===== src/rtl/alarm_bank.sv =====
// rtl/alarm_bank.sv - bank of time-of-day alarm channels with snooze and ring timeout
// Ports:
//   clk                  clock, all state changes on rising edge
//   rst                  synchronous active-low reset
//   sec_tick             one-cycle pulse per second, advances the ring timeout
//   curr_minutes/hours   current time of day
//   set_alarm            write strobe for set_idx / set_minutes / set_hours / set_enable
//   snooze, dismiss      strobes acting on every ringing channel (dismiss also cancels snoozed)
//   alarm_trigger        registered: some channel is ringing
//   alarm_idx            registered: lowest ringing channel, 0 when none
//   alarm_enabled        registered: per-channel enable bits
module alarm_bank #(
    parameter int N_ALARMS   = 4,
    parameter int SNOOZE_MIN = 5,
    parameter int RING_SEC   = 60,
    localparam int IW = (N_ALARMS > 1) ? $clog2(N_ALARMS) : 1
) (
    input  logic                clk,
    input  logic                rst,
    input  logic                sec_tick,
    input  logic [6:0]          curr_minutes,
    input  logic [5:0]          curr_hours,
    input  logic                set_alarm,
    input  logic [IW-1:0]       set_idx,
    input  logic [6:0]          set_minutes,
    input  logic [5:0]          set_hours,
    input  logic                set_enable,
    input  logic                snooze,
    input  logic                dismiss,
    output logic                alarm_trigger,
    output logic [IW-1:0]       alarm_idx,
    output logic [N_ALARMS-1:0] alarm_enabled
);

    typedef enum logic [1:0] {
        ST_IDLE    = 2'd0,
        ST_RINGING = 2'd1,
        ST_SNOOZED = 2'd2
    } state_t;

    logic                wr_ok;
    logic [7:0]          snz_sum;
    logic [6:0]          snz_min_calc;
    logic [5:0]          snz_hr_calc;
    logic [N_ALARMS-1:0] ringing;
    logic [N_ALARMS-1:0] en_vec;
    logic                trig_d;
    logic [IW-1:0]       idx_d;

    // Out-of-range writes are dropped entirely rather than clamped.
    assign wr_ok = set_alarm && (int'(set_idx) < N_ALARMS) &&
                   (set_minutes <= 7'd59) && (set_hours <= 6'd23);

    // Snooze target is shared: every channel snoozed on the same edge gets the same time.
    assign snz_sum = {1'b0, curr_minutes} + 8'(SNOOZE_MIN);

    always_comb begin
        snz_min_calc = snz_sum[6:0];
        snz_hr_calc  = curr_hours;
        if (snz_sum >= 8'd60) begin
            snz_min_calc = 7'(snz_sum - 8'd60);
            snz_hr_calc  = (curr_hours == 6'd23) ? 6'd0 : curr_hours + 6'd1;
        end
    end

    for (genvar g = 0; g < N_ALARMS; g++) begin : g_ch
        state_t     state_q, state_d;
        logic [6:0] alarm_min_q, alarm_min_d, snz_min_q, snz_min_d;
        logic [5:0] alarm_hr_q, alarm_hr_d, snz_hr_q, snz_hr_d;
        logic       en_q, en_d;
        logic [7:0] ring_cnt_q, ring_cnt_d;
        logic       match_prev_q, snz_prev_q;
        logic       match_now, snz_now, wr_hit, timeout;

        assign wr_hit    = wr_ok && (int'(set_idx) == g);
        assign match_now = en_q && (curr_minutes == alarm_min_q) && (curr_hours == alarm_hr_q);
        assign snz_now   = (curr_minutes == snz_min_q) && (curr_hours == snz_hr_q);
        // The tick that would bring the count to RING_SEC ends the ring instead.
        assign timeout   = sec_tick && (({1'b0, ring_cnt_q} + 9'd1) == 9'(RING_SEC));

        always_ff @(posedge clk) begin
            if (!rst) begin
                state_q      <= ST_IDLE;
                alarm_min_q  <= '0;
                alarm_hr_q   <= '0;
                en_q         <= 1'b0;
                snz_min_q    <= '0;
                snz_hr_q     <= '0;
                ring_cnt_q   <= '0;
                // History starts high so a time already matching does not fire right after reset.
                match_prev_q <= 1'b1;
                snz_prev_q   <= 1'b1;
            end else begin
                state_q      <= state_d;
                alarm_min_q  <= alarm_min_d;
                alarm_hr_q   <= alarm_hr_d;
                en_q         <= en_d;
                snz_min_q    <= snz_min_d;
                snz_hr_q     <= snz_hr_d;
                ring_cnt_q   <= ring_cnt_d;
                match_prev_q <= match_now;
                snz_prev_q   <= snz_now;
            end
        end

        always_comb begin
            state_d     = state_q;
            alarm_min_d = alarm_min_q;
            alarm_hr_d  = alarm_hr_q;
            en_d        = en_q;
            snz_min_d   = snz_min_q;
            snz_hr_d    = snz_hr_q;
            ring_cnt_d  = ring_cnt_q;
            if (wr_hit) begin
                alarm_min_d = set_minutes;
                alarm_hr_d  = set_hours;
                en_d        = set_enable;
                state_d     = ST_IDLE;
            end else if (!en_q) begin
                state_d = ST_IDLE;
            end else begin
                unique case (state_q)
                    ST_IDLE: begin
                        if (match_now && !match_prev_q) begin
                            state_d    = ST_RINGING;
                            ring_cnt_d = '0;
                        end
                    end
                    ST_RINGING: begin
                        if (dismiss || timeout) begin
                            state_d = ST_IDLE;
                        end else if (snooze) begin
                            state_d   = ST_SNOOZED;
                            snz_min_d = snz_min_calc;
                            snz_hr_d  = snz_hr_calc;
                        end else if (sec_tick) begin
                            ring_cnt_d = ring_cnt_q + 8'd1;
                        end
                    end
                    ST_SNOOZED: begin
                        if (dismiss) begin
                            state_d = ST_IDLE;
                        end else if (snz_now && !snz_prev_q) begin
                            state_d    = ST_RINGING;
                            ring_cnt_d = '0;
                        end
                    end
                    default: state_d = ST_IDLE;
                endcase
            end
        end

        assign ringing[g] = (state_q == ST_RINGING);
        assign en_vec[g]  = en_q;
    end

    always_comb begin
        trig_d = |ringing;
        idx_d  = '0;
        for (int i = N_ALARMS - 1; i >= 0; i--) begin
            if (ringing[i]) idx_d = IW'(i);
        end
    end

    always_ff @(posedge clk) begin
        if (!rst) begin
            alarm_trigger <= 1'b0;
            alarm_idx     <= '0;
            alarm_enabled <= '0;
        end else begin
            alarm_trigger <= trig_d;
            alarm_idx     <= idx_d;
            alarm_enabled <= en_vec;
        end
    end

endmodule

===== config.mk =====
export PLATFORM = asap7
export DESIGN_NAME = alarm_bank
export DESIGN_NICKNAME = d
export VERILOG_FILES = /design/src/rtl/alarm_bank.sv
export SDC_FILE = /design/constraint.sdc
export NUM_CORES = 1
export LEC_CHECK = 0
export ABC_CLOCK_PERIOD_IN_PS = 741
export BUFFER_PORTS_ARGS = -buffer_cell BUFx2_ASAP7_75t_R
export CAP_MARGIN = 20
export CELL_PAD_IN_SITES_DETAIL_PLACEMENT = 1
export CELL_PAD_IN_SITES_GLOBAL_PLACEMENT = 1
export CORE_UTILIZATION = 45
export CORNER = TC
export CTS_CLUSTER_DIAMETER = 50
export DETAILED_ROUTE_END_ITERATION = 8
export GPL_TIMING_DRIVEN = 1
export PLACE_DENSITY = 0.82
export SETUP_SLACK_MARGIN = 50.0
export SLEW_MARGIN = 10
export SYNTH_ARGS = -nofsm -noshare
export SYNTH_HDL_FRONTEND = slang
export SYNTH_SLANG_ARGS = --single-unit

===== constraint.sdc =====
# times in ps, capacitances in fF
create_clock -name clk -period 741 [get_ports clk]
set_input_delay 0 -clock clk [delete_from_list [all_inputs] [get_ports clk]]
set_output_delay 0 -clock clk [all_outputs]
set_load 5 [all_outputs]

==> impl_metrics.env, run 1 <==
export IMPL_grt_pass1_wl_um=4493
export IMPL_fp_row_count=62
export IMPL_syn_nets=1000
export IMPL_die_w_um=19.02
export IMPL_multi_input_area_um2=72.48
export IMPL_worstReg2RegStart="g_ch[0].ring_cnt_q[0]$_SDFFE_PN0P_"
export IMPL_htree_levels=4
export IMPL_initial_core_util_pct=45.91
export IMPL_fillers=1783
export IMPL_p_per_area_mw_per_mm2=3991
export IMPL_dp_cells=1062
export IMPL_worstSetupStartpoint="g_ch[0].ring_cnt_q[0]$_SDFFE_PN0P_"
export IMPL_postSynth_asyncResetShare_pct=0
export IMPL_outcome="finished clean"
export IMPL_hp_class="input port to flop"
export IMPL_synth_cell_type_count=43
export IMPL_worst_slew_pin_slew_ps=234.0
export IMPL_viasPerCell=7.920
export IMPL_final_max_slew_viol_count=0
export IMPL_syn2layout_area_growth_pct=8.784
export IMPL_startpoint_type="flop"
export IMPL_grt_overflow=0
export IMPL_arrival_ps=483
export IMPL_switchingPower_mw=0.1564
export IMPL_ys_ff_latch=163
export IMPL_clock_latency_ps=88
export IMPL_p_int_mw=0.4092
export IMPL_finClkSkew_ps=7.471
export IMPL_wl_um=2916
export IMPL_synth_seq_area_share_pct=36.48
export IMPL_clock_sinks=163
export IMPL_nets=1055
export IMPL_layout_drive_gt1_share_pct=41.82
export IMPL_drtIter0Drc=218
export IMPL_wl_per_cell_um=2.520
export IMPL_post_cts_setup_buffers=0
export IMPL_setup_tns_ps=0
export IMPL_cp_end_kind="flop"
export IMPL_critPathMaxFanout=26
export IMPL_slew_headroom_pct=26.87
export IMPL_grtUsageTotal_pct=9.770
export IMPL_cts_tree="done"
export IMPL_dp_hpwl_um=1874
export IMPL_die_h_um=19.02
export IMPL_cts_root_buf="BUFx4"
export IMPL_path_class="flop to flop"
export IMPL_io_buffers=41
export IMPL_ff_latch_area_um2=47.53
export IMPL_critPathRequiredTime_ps=811
export IMPL_p_sw_share_pct=27.64
export IMPL_hold_path_startpoint="set_minutes[4]"
export IMPL_clk_pin_slew_ps=22
export IMPL_seqPwrFrac_pct=46.6
export IMPL_ir_drop_v=0.001550
export IMPL_cts_resized=0
export IMPL_r2r_end="g_ch[0].snz_min_q[1]$_SDFFE_PN0P_"
export IMPL_drc_errors=0
export IMPL_rsz0062_at_grt="no"
export IMPL_netlist_area_um2=130.3
export IMPL_yosys_warnings=1
export IMPL_numCtsBuffers=17
export IMPL_combinationalPowerShare_pct=8.9
export IMPL_grt_pass1_vias=8487
export IMPL_report_final_hold_viol_count=0
export IMPL_die_area_um2=361.6
export IMPL_clkPwrFrac_pct=44.5
export IMPL_rrSetupSlack_ps=329
export IMPL_core_um2=283.8
export IMPL_period_minus_slack_ps=412.4
export IMPL_synthFlopType="DFFHQNx1"
export IMPL_ff2ff_path_depth=7
export IMPL_gp_congestion=0.5662
export IMPL_grt_max_degree=94
export IMPL_synth_cells=965
export IMPL_io_pins=42
export IMPL_power_leakage_nw=128.7
export IMPL_diodes=0
export IMPL_clock_fmax_mhz=2425
export IMPL_cts_buffer_depth=2
export IMPL_drv_cap=0
export IMPL_dr_pass1_iters=4
export IMPL_final_cells=1157
export IMPL_crit_end="g_ch[0].snz_min_q[1]$_SDFFE_PN0P_"
export IMPL_ant_nets=0
export IMPL_vias=9163
export IMPL_avgSynthCellArea_um2=0.1350
export IMPL_setup_viol=0
export IMPL_fin_crit_sh_pct=55.66
-- synth_stat cells (12+ instances only) --
| cell type | n | area share (%) |
|---|---|---|
| AND4x1 | 36 | 2.8 |
| BUFx6f | 14 | 1.6 |
| AND5x1 | 16 | 1.4 |
| XOR2x2 | 69 | 8.5 |
| AND3x1 | 42 | 2.8 |
| OA21x2 | 36 | 2.8 |
| NAND2x1 | 131 | 8.8 |
| OA211x2 | 113 | 10 |
| OR2x2 | 22 | 1.5 |
| OR3x1 | 22 | 1.5 |
| NOR2x1 | 19 | 1.3 |
| AO21x1 | 26 | 1.7 |
| AND2x2 | 35 | 2.3 |
| DFFHQNx1 | 163 | 36 |
| BUFx2 | 39 | 2.2 |
| AOI21x1 | 12 | 1.1 |
| INVx1 | 71 | 2.4 |
-- worst min-delay path by stage --
| stage | endpoint | cells past startpoint |
|---|---|---|
| floorplan | g_ch[0].alarm_hr_q[0]$_SDFFE_PN0P_ | 1 |
| global placement | g_ch[1].alarm_min_q[5]$_SDFFE_PN0P_ | 2 |
| detailed placement | g_ch[1].en_q$_SDFFE_PN0P_ | 2 |
| CTS | g_ch[2].state_q[1]$_SDFFE_PP0P_ | 5 |
| global route | g_ch[0].alarm_min_q[5]$_SDFFE_PN0P_ | 5 |
| finish | g_ch[1].alarm_min_q[4]$_SDFFE_PN0P_ | 5 |
-- state kept, by name (all words and copies together), names as in the netlist --
register	count
alarm_trigger	1
g_ch.snz_min_q	28
g_ch.match_prev_q	4
g_ch.alarm_hr_q	24
alarm_enabled	4
g_ch.snz_prev_q	4
g_ch.ring_cnt_q	32
g_ch.state_q	8
g_ch.snz_hr_q	24
g_ch.alarm_min_q	28
g_ch.en_q	4
alarm_idx	2
-- metal layers --
layer | up-vias | GRT usage [%] | wire length (um)
M7 | - | 0 | 0
M6 | 0 | 0 | 0
M5 | 0 | 1.601 | 40
M4 | 37 | 1.984 | 228
M3 | 421 | 20.89 | 1498
M2 | 5231 | 22.71 | 1149
M1 | 3474 | - | -
-- cell families (layout without fill, tap and decap cells) --
logic type / after synthesis / count (layout) / share of synthesized area [%]
flops: 163 / 163 / 36.48
simple gates: 339 / 339 / 23.93
xor+xnor: 87 / 87 / 10.84
compound gates: 235 / 235 / 20.85
buf+inv: 141 / 209 / 7.900
-- power groups by stage --
| stage | combinational (mW) | clock, mW | sequential (mW) |
|---|---|---|---|
| after CTS | 0.0501 | 0.252 | 0.264 |
| final | 0.0506 | 0.252 | 0.263 |
| after global placement | 0.0450 | 0 | 0.274 |
| after floorplan | 0.0397 | 0 | 0.273 |
| after detailed placement | 0.0452 | 0 | 0.274 |
| after global routing | 0.0526 | 0.260 | 0.263 |
-- area by class of cell --
class,instances,area share [%]
Tap cell,124,2.551
Sequential cell,163,33.53
Clock inverter,14,2.448
Timing Repair Buffer,105,5.421
Inverter,72,2.232
Multi-Input combinational cell,661,51.13
Clock buffer,18,2.685
-- worst max-delay path, cell delays in order, from the launching register on --
cell and delay [ps]:
DFFHQNx1 75, NOR2x1 28, AND5x1 30, AO21x1 33
OR2x2 36, OR4x1 115, NAND2x1 37, OA211x2 33
-- cells in the final DEF (no fill, tap or decap), drive strengths merged, types with 4 or more instances in the layout --
| cell type | synthesis | layout |
|---|---|---|
| AND2 | 35 | 35 |
| AND3 | 42 | 42 |
| AND4 | 36 | 36 |
| AND5 | 16 | 16 |
| AO21 | 27 | 27 |
| AO32 | 11 | 11 |
| AOI21 | 12 | 12 |
| AOI22 | 8 | 8 |
| BUF | 69 | 123 |
| CKINVDC | 0 | 8 |
| DFFHQN | 163 | 163 |
| INV | 72 | 78 |
| NAND2 | 131 | 131 |
| NOR2 | 19 | 19 |
| OA21 | 36 | 36 |
| OA211 | 113 | 113 |
| OA22 | 6 | 6 |
| OAI21 | 9 | 9 |
| OR2 | 22 | 22 |
| OR3 | 23 | 23 |
| OR4 | 7 | 7 |
| OR5 | 4 | 4 |
| XNOR2 | 7 | 7 |
| XOR2 | 80 | 80 |
-- per-stage QoR --
step                worst slack, ps  instance area [um^2]  utilization, %  power (mW)  hold slack [ps]
global route                  320.0                 141.7           49.94      0.5757           0.1690
detailed placement            332.8                 129.9           45.76      0.3188            42.38
CTS                           334.6                 141.7           49.91      0.5658          0.05310
finish                        328.6                 141.7           49.94      0.5657            2.051
global placement              344.0                 129.9           45.76      0.3186            42.02
floorplan                     402.8                 130.3               -      0.3131            19.40
-- repair_timing --
action | CTS | global route
hold buffers | 62 | 1
hold endpoints to repair | 71 | 1
setup endpoints to repair | 0 | 0
Power figures use the tool's default switching activity.
==> run 2, diff against run 1 <==
- ABC_AREA: unset -> 1
- ABC_CLOCK_PERIOD_IN_PS: 741 -> 410
- clock period: 741 -> 410 ps (I/O delays scaled with it)
==> impl_metrics.env, run 2 <==
export IMPL_outcome="finished clean"
export IMPL_rsz0062_at_grt="no"
export IMPL_critPathMaxFanout=23
export IMPL_die_area_um2=434.5
export IMPL_drtIter0Drc=179
export IMPL_synth_common_cells="INVx1 (175), DFFHQNx1 (163), AOI21x1 (132)"
export IMPL_synthFlopType="DFFHQNx1"
export IMPL_ir_drop_v=0.002904
export IMPL_clock_latency_ps=89
export IMPL_gp_congestion=0.5872
export IMPL_arrival_ps=427
export IMPL_grtUsageTotal_pct=10.23
export IMPL_syn_nets=1309
export IMPL_worst_slew_pin_slew_ps=216.6
export IMPL_layout_drive_gt1_share_pct=30.63
export IMPL_postSynth_asyncResetShare_pct=0
export IMPL_wl_um=3576
export IMPL_setup_viol=0
export IMPL_multi_input_area_um2=98.21
export IMPL_clock_sinks=163
export IMPL_fin_crit_sh_pct=85.08
export IMPL_largest_registers="g_ch.ring_cnt_q (32), g_ch.alarm_min_q (28), g_ch.snz_min_q (28)"
export IMPL_drv_cap=0
export IMPL_synth_cell_type_count=37
export IMPL_setup_tns_ps=0
export IMPL_hp_class="input port to flop"
export IMPL_p_sw_share_pct=26.51
export IMPL_ant_nets=0
export IMPL_largest_register="g_ch.ring_cnt_q"
export IMPL_final_cell_mix="INVx1 (174), DFFHQNx1 (163), AOI21x1 (132)"
export IMPL_fp_row_count=69
export IMPL_dp_hpwl_um=2535
export IMPL_diodes=0
export IMPL_avgSynthCellArea_um2=0.1254
export IMPL_ys_top_cells_by_area="DFFHQNx1 (30%), AOI21x1 (9.6%), XOR2x2 (6.7%)"
export IMPL_final_cells=1532
export IMPL_clkPwrFrac_pct=44.1
export IMPL_grt_overflow=0
export IMPL_viasPerCell=7.259
export IMPL_dr_pass1_iters=3
export IMPL_synth_xor_area_share_pct=10.56
export IMPL_grt_max_degree=62
export IMPL_p_per_area_mw_per_mm2=6329
export IMPL_synth_comb_area_leader="compound AO/OA/AOI/OAI gates"
export IMPL_synth_most_common_cell="INVx1"
export IMPL_yosys_area_top_type="DFFHQNx1"
export IMPL_io_buffers=41
export IMPL_grt_pass1_wl_um=5555
export IMPL_p_int_mw=0.8196
export IMPL_nets=1416
export IMPL_die_w_um=20.84
export IMPL_finClkSkew_ps=7.180
export IMPL_power_leakage_nw=152.7
export IMPL_htree_levels=4
export IMPL_switchingPower_mw=0.2956
export IMPL_clock_fmax_mhz=2867
export IMPL_ys_ff_latch=163
export IMPL_slew_headroom_pct=32.32
export IMPL_synth_compound_area_share_pct=26.02
export IMPL_combinationalPowerShare_pct=13.1
export IMPL_power_mw=1.115
export IMPL_cts_root_buf="BUFx4"
export IMPL_initial_core_util_pct=45.64
export IMPL_syn2layout_area_growth_pct=10.27
export IMPL_synth_seq_area_share_pct=29.74
export IMPL_vias=11120
export IMPL_dp_cells=1419
export IMPL_cts_buffer_depth=2
export IMPL_clk_pin_slew_ps=17
export IMPL_worstReg2RegStart="g_ch[3].ring_cnt_q[0]$_SDFFE_PN0P_"
export IMPL_ff_latch_area_um2=47.53
export IMPL_cp_end_kind="flop"
export IMPL_numCtsBuffers=17
export IMPL_cts_tree="done"
export IMPL_post_cts_setup_buffers=0
export IMPL_grt_pass1_vias=10540
export IMPL_core_um2=350.1
export IMPL_largest_reg_flops=32
export IMPL_synth_fa_ha_area_share_pct=0
export IMPL_synth_simple_area_share_pct=24.88
export IMPL_yosys_warnings=1
export IMPL_netlist_area_um2=159.8
export IMPL_synth_cells=1274
export IMPL_seqPwrFrac_pct=42.8
export IMPL_startpoint_type="flop"
export IMPL_path_class="flop to flop"
export IMPL_worstSetupStartpoint="g_ch[3].ring_cnt_q[0]$_SDFFE_PN0P_"
export IMPL_io_pins=42
export IMPL_period_minus_slack_ps=348.8
export IMPL_report_final_hold_viol_count=0
export IMPL_final_common_cell="INVx1"
export IMPL_critPathRequiredTime_ps=488
export IMPL_cts_resized=0
export IMPL_fillers=2318
export IMPL_yosysTopAreaCellShare_pct=29.74
export IMPL_drc_errors=0
export IMPL_wl_per_cell_um=2.334
export IMPL_final_max_slew_viol_count=0
export IMPL_hold_path_startpoint="rst"
export IMPL_die_h_um=20.84
[run 2: path summary, 6_finish.rpt]
check                                endpoint  slack [ps]  cells past startpoint
max          g_ch[3].snz_hr_q[0]$_SDFFE_PN0P_          61                     11
min             g_ch[1].snz_prev_q$_SDFF_PN1_           2                      4
max reg2reg  g_ch[3].snz_hr_q[0]$_SDFFE_PN0P_          61                     11
min reg2reg       alarm_enabled[2]$_SDFF_PN0_          54                      1
[run 2: metal layers]
layer / wire, um / global-route usage (%) / up-vias
M5: 54 / 1.875 / 0
M1: - / - / 4323
M6: 0 / 0 / 0
M2: 1425 / 23.61 / 6298
M4: 253 / 1.960 / 48
M7: 0 / 0 / -
M3: 1842 / 21.86 / 452
[run 2: timing repair]
item                       in CTS  in global routing
hold buffers                   81                  0
hold endpoints to repair      119                  0
setup endpoints to repair       0                  0
[run 2: logic make-up after synthesis]
group | count (synthesis)
AOI/OAI and AO/OA | 377
xor gates and xnor gates | 105
and+or+nand+nor | 383
DFF | 163
buffers and inverters | 246
[run 2: critical path: stages, from the launching register on]
cell      delay, ps
DFFHQNx1         75
NOR2x2           33
NAND2x2          24
NOR2x2           16
NAND2x1          15
OAI21x1          17
AOI21x1          26
NOR2x1           27
NAND2x1          17
BUFx3            43
OR2x2            34
AOI21x1           9
[run 2: final cells by class]
class                   instances  share of cell area, %
clock buffers                  25                  3.053
clock inverters                 7                 0.8109
inverters                     192                  4.973
multi-input cells             865                  55.73
flip-flops and latches        163                  26.97
well taps                     138                  2.284
repair buffers                142                  6.172
[run 2: stage by stage]
stage               util [%]  worst slack (ps)  instance area, um^2  hold slack, ps
finish                 50.33             61.16                176.2           2.421
global route           50.33             51.76                176.2           1.667
CTS                    50.33             62.79                176.2           1.477
detailed placement     46.70             66.85                163.5           29.26
global placement       46.70             71.70                163.5           28.90
floorplan                  -             98.38                159.8           10.84
[run 2: power groups by stage]
stage / registers (mW) / logic, mW / clock network [mW]
2_1_floorplan: 0.494 / 0.113 / 0
3_3_place_gp: 0.495 / 0.133 / 0
3_5_place_dp: 0.495 / 0.134 / 0
4_1_cts: 0.478 / 0.146 / 0.495
5_1_grt: 0.477 / 0.153 / 0.510
6_report: 0.477 / 0.146 / 0.492
==> run 3, diff against run 2 <==
--- a/config.mk
+++ b/config.mk
@@ -13,3 +13,3 @@
 export CELL_PAD_IN_SITES_GLOBAL_PLACEMENT = 1
-export CORE_UTILIZATION = 45
+export CORE_UTILIZATION = 50
 export CORNER = TC
@@ -18,3 +18,3 @@
 export GPL_TIMING_DRIVEN = 1
-export PLACE_DENSITY = 0.82
+export PLACE_DENSITY = 0.89
 export SETUP_SLACK_MARGIN = 50.0
--- a/constraint.sdc
+++ b/constraint.sdc
@@ -4,2 +4,2 @@
 set_output_delay 0 -clock clk [all_outputs]
-set_load 5 [all_outputs]
+set_load 10 [all_outputs]
==> impl_metrics.env, run 3 (synthesized netlist as in run 2, its figures left out) <==
export IMPL_report_final_hold_viol_count=0
export IMPL_grtUsageTotal_pct=11.43
export IMPL_placed_cell_area_um2=163.1
export IMPL_die_w_um=19.88
export IMPL_drtIter0Drc=202
export IMPL_initial_core_util_pct=51.10
export IMPL_worst_slew_pin_slew_ps=247.2
export IMPL_final_max_slew_viol_count=0
export IMPL_final_cells=1516
export IMPL_largest_reg_flops=32
export IMPL_setup_tns_ps=0
export IMPL_syn2layout_area_growth_pct=9.672
export IMPL_p_per_area_mw_per_mm2=6403
export IMPL_io_pins=42
export IMPL_rrSetupSlack_ps=66
export IMPL_cts_buffer_depth=2
export IMPL_fin_crit_sh_pct=83.87
export IMPL_rsz0062_at_grt="no"
export IMPL_fillers=2208
export IMPL_dp_cells=1410
export IMPL_final_common_cell="INVx1"
export IMPL_numCtsBuffers=17
export IMPL_r2r_end="g_ch[0].snz_min_q[4]$_SDFFE_PN0P_"
export IMPL_m4_usage_pct=1.842
export IMPL_whs_ps=2.696
export IMPL_ant_nets=0
export IMPL_min_path_cells=6
export IMPL_ff2ff_path_depth=8
export IMPL_drc_errors=0
export IMPL_use_m3_pct=25.52
export IMPL_wl_m3_um=1902
export IMPL_cp_end_kind="flop"
export IMPL_setup_viol=0
export IMPL_gp_congestion=0.5782
export IMPL_path_class="flop to flop"
export IMPL_holdPathEnd="g_ch[0].alarm_hr_q[1]$_SDFFE_PN0P_"
export IMPL_largest_registers="g_ch.ring_cnt_q (32), g_ch.alarm_min_q (28), g_ch.snz_min_q (28)"
export IMPL_ir_drop_v=0.003101
export IMPL_clock_latency_ps=92
export IMPL_final_cell_mix="INVx1 (174), DFFHQNx1 (162), AOI21x1 (132)"
export IMPL_grt_max_degree=62
export IMPL_grt_pass1_wl_um=5592
export IMPL_wl_m4_um=237
export IMPL_final_area_um2=175.3
export IMPL_power_mw=1.122
export IMPL_clk_pin_slew_ps=18
export IMPL_clock_fmax_mhz=2908
export IMPL_diodes=0
export IMPL_grt_busiest_layer="M3"
export IMPL_m2_usage_pct=25.48
export IMPL_dr_pass1_iters=4
export IMPL_startpoint_type="flop"
export IMPL_critPathMaxFanout=13
export IMPL_grt_pass1_vias=10560
export IMPL_hold_path_startpoint="set_alarm"
export IMPL_drv_cap=0
export IMPL_io_buffers=41
export IMPL_hp_class="input port to flop"
export IMPL_slew_headroom_pct=22.75
export IMPL_cts_tree="done"
export IMPL_critPathRequiredTime_ps=484
export IMPL_wl_um=3551
export IMPL_wl_per_cell_um=2.342
export IMPL_arrival_ps=417
export IMPL_viasPerCell=7.222
export IMPL_vias=10950
export IMPL_grt_overflow=0
export IMPL_fin_ws_ps=66.12
export IMPL_cts_root_buf="BUFx4"
export IMPL_nets=1408
export IMPL_worstReg2RegStart="g_ch[0].ring_cnt_q[0]$_SDFFE_PN0P_"
export IMPL_power_leakage_nw=152.2
export IMPL_fp_row_count=65
export IMPL_period_minus_slack_ps=343.9
export IMPL_outcome="finished clean"
export IMPL_place_ws_ps=59.59
export IMPL_final_core_util_pct=56.04
export IMPL_die_area_um2=395.1
export IMPL_clock_sinks=163
export IMPL_die_h_um=19.88
export IMPL_htree_levels=4
export IMPL_wl_m2_um=1355
export IMPL_largest_register="g_ch.ring_cnt_q"
export IMPL_core_um2=312.7
export IMPL_finClkSkew_ps=10.22
export IMPL_dp_hpwl_um=2533
export IMPL_layout_drive_gt1_share_pct=30.30
run 3: what timing repair did:
action / 4_1_cts / 5_1_grt
setup endpoints to repair: 0 / 13
gates resized for setup: 0 / 2
hold buffers: 71 / 3
setup buffers: 0 / 0
hold endpoints to repair: 90 / 6
run 3: worst max-delay path, cell delays in order (launching register included):
cell	delay [ps]
DFFHQNx1	73
NOR2x2	24
AND3x2	40
XOR2x1	28
OAI21x1	32
NOR2x2	39
INVx2	38
AO21x1	35
AOI21x1	15
run 3: power breakdown:
| group | switching [mW] | internal, mW | leakage [nW] |
|---|---|---|---|
| Clock | 0.205 | 0.295 | 9.40 |
| Combinational | 0.0860 | 0.0582 | 107 |
| Sequential | 0.00339 | 0.474 | 35.8 |
run 3: worst max-delay path by stage:
stage / end / slack [ps] / start / depth (start not counted)
finish: g_ch[0].snz_min_q[4]$_SDFFE_PN0P_ / 66 / g_ch[0].ring_cnt_q[0]$_SDFFE_PN0P_ / 8
detailed placement: g_ch[3].snz_min_q[3]$_SDFFE_PN0P_ / 60 / g_ch[3].ring_cnt_q[0]$_SDFFE_PN0P_ / 10
CTS: g_ch[3].snz_min_q[2]$_SDFFE_PN0P_ / 56 / g_ch[3].ring_cnt_q[0]$_SDFFE_PN0P_ / 11
global route: g_ch[0].snz_min_q[4]$_SDFFE_PN0P_ / 53 / g_ch[0].ring_cnt_q[0]$_SDFFE_PN0P_ / 8
floorplan: g_ch[3].snz_hr_q[3]$_SDFFE_PN0P_ / 98 / g_ch[3].ring_cnt_q[0]$_SDFFE_PN0P_ / 10
global placement: g_ch[3].snz_hr_q[2]$_SDFFE_PN0P_ / 72 / g_ch[3].ring_cnt_q[0]$_SDFFE_PN0P_ / 10
run 3: cell type report:
cell class	instances	area [um^2]	share of cell area (%)
repair buffers	134	10.19	5.815
flip-flops and latches	163	47.55	27.13
inverters	192	8.763	5.000
multi-input cells	865	98.21	56.04
clock inverters	7	1.210	0.6905
well taps	130	3.791	2.163
clock buffers	25	5.540	3.161
run 3: routing by layer:
layer  share of wire (%)  vias up
M1                     -     4306
M2                    38     6166
M3                    54      425
M4                   6.7       52
M5                   1.5        0
M6                     0        0
M7                     0        -
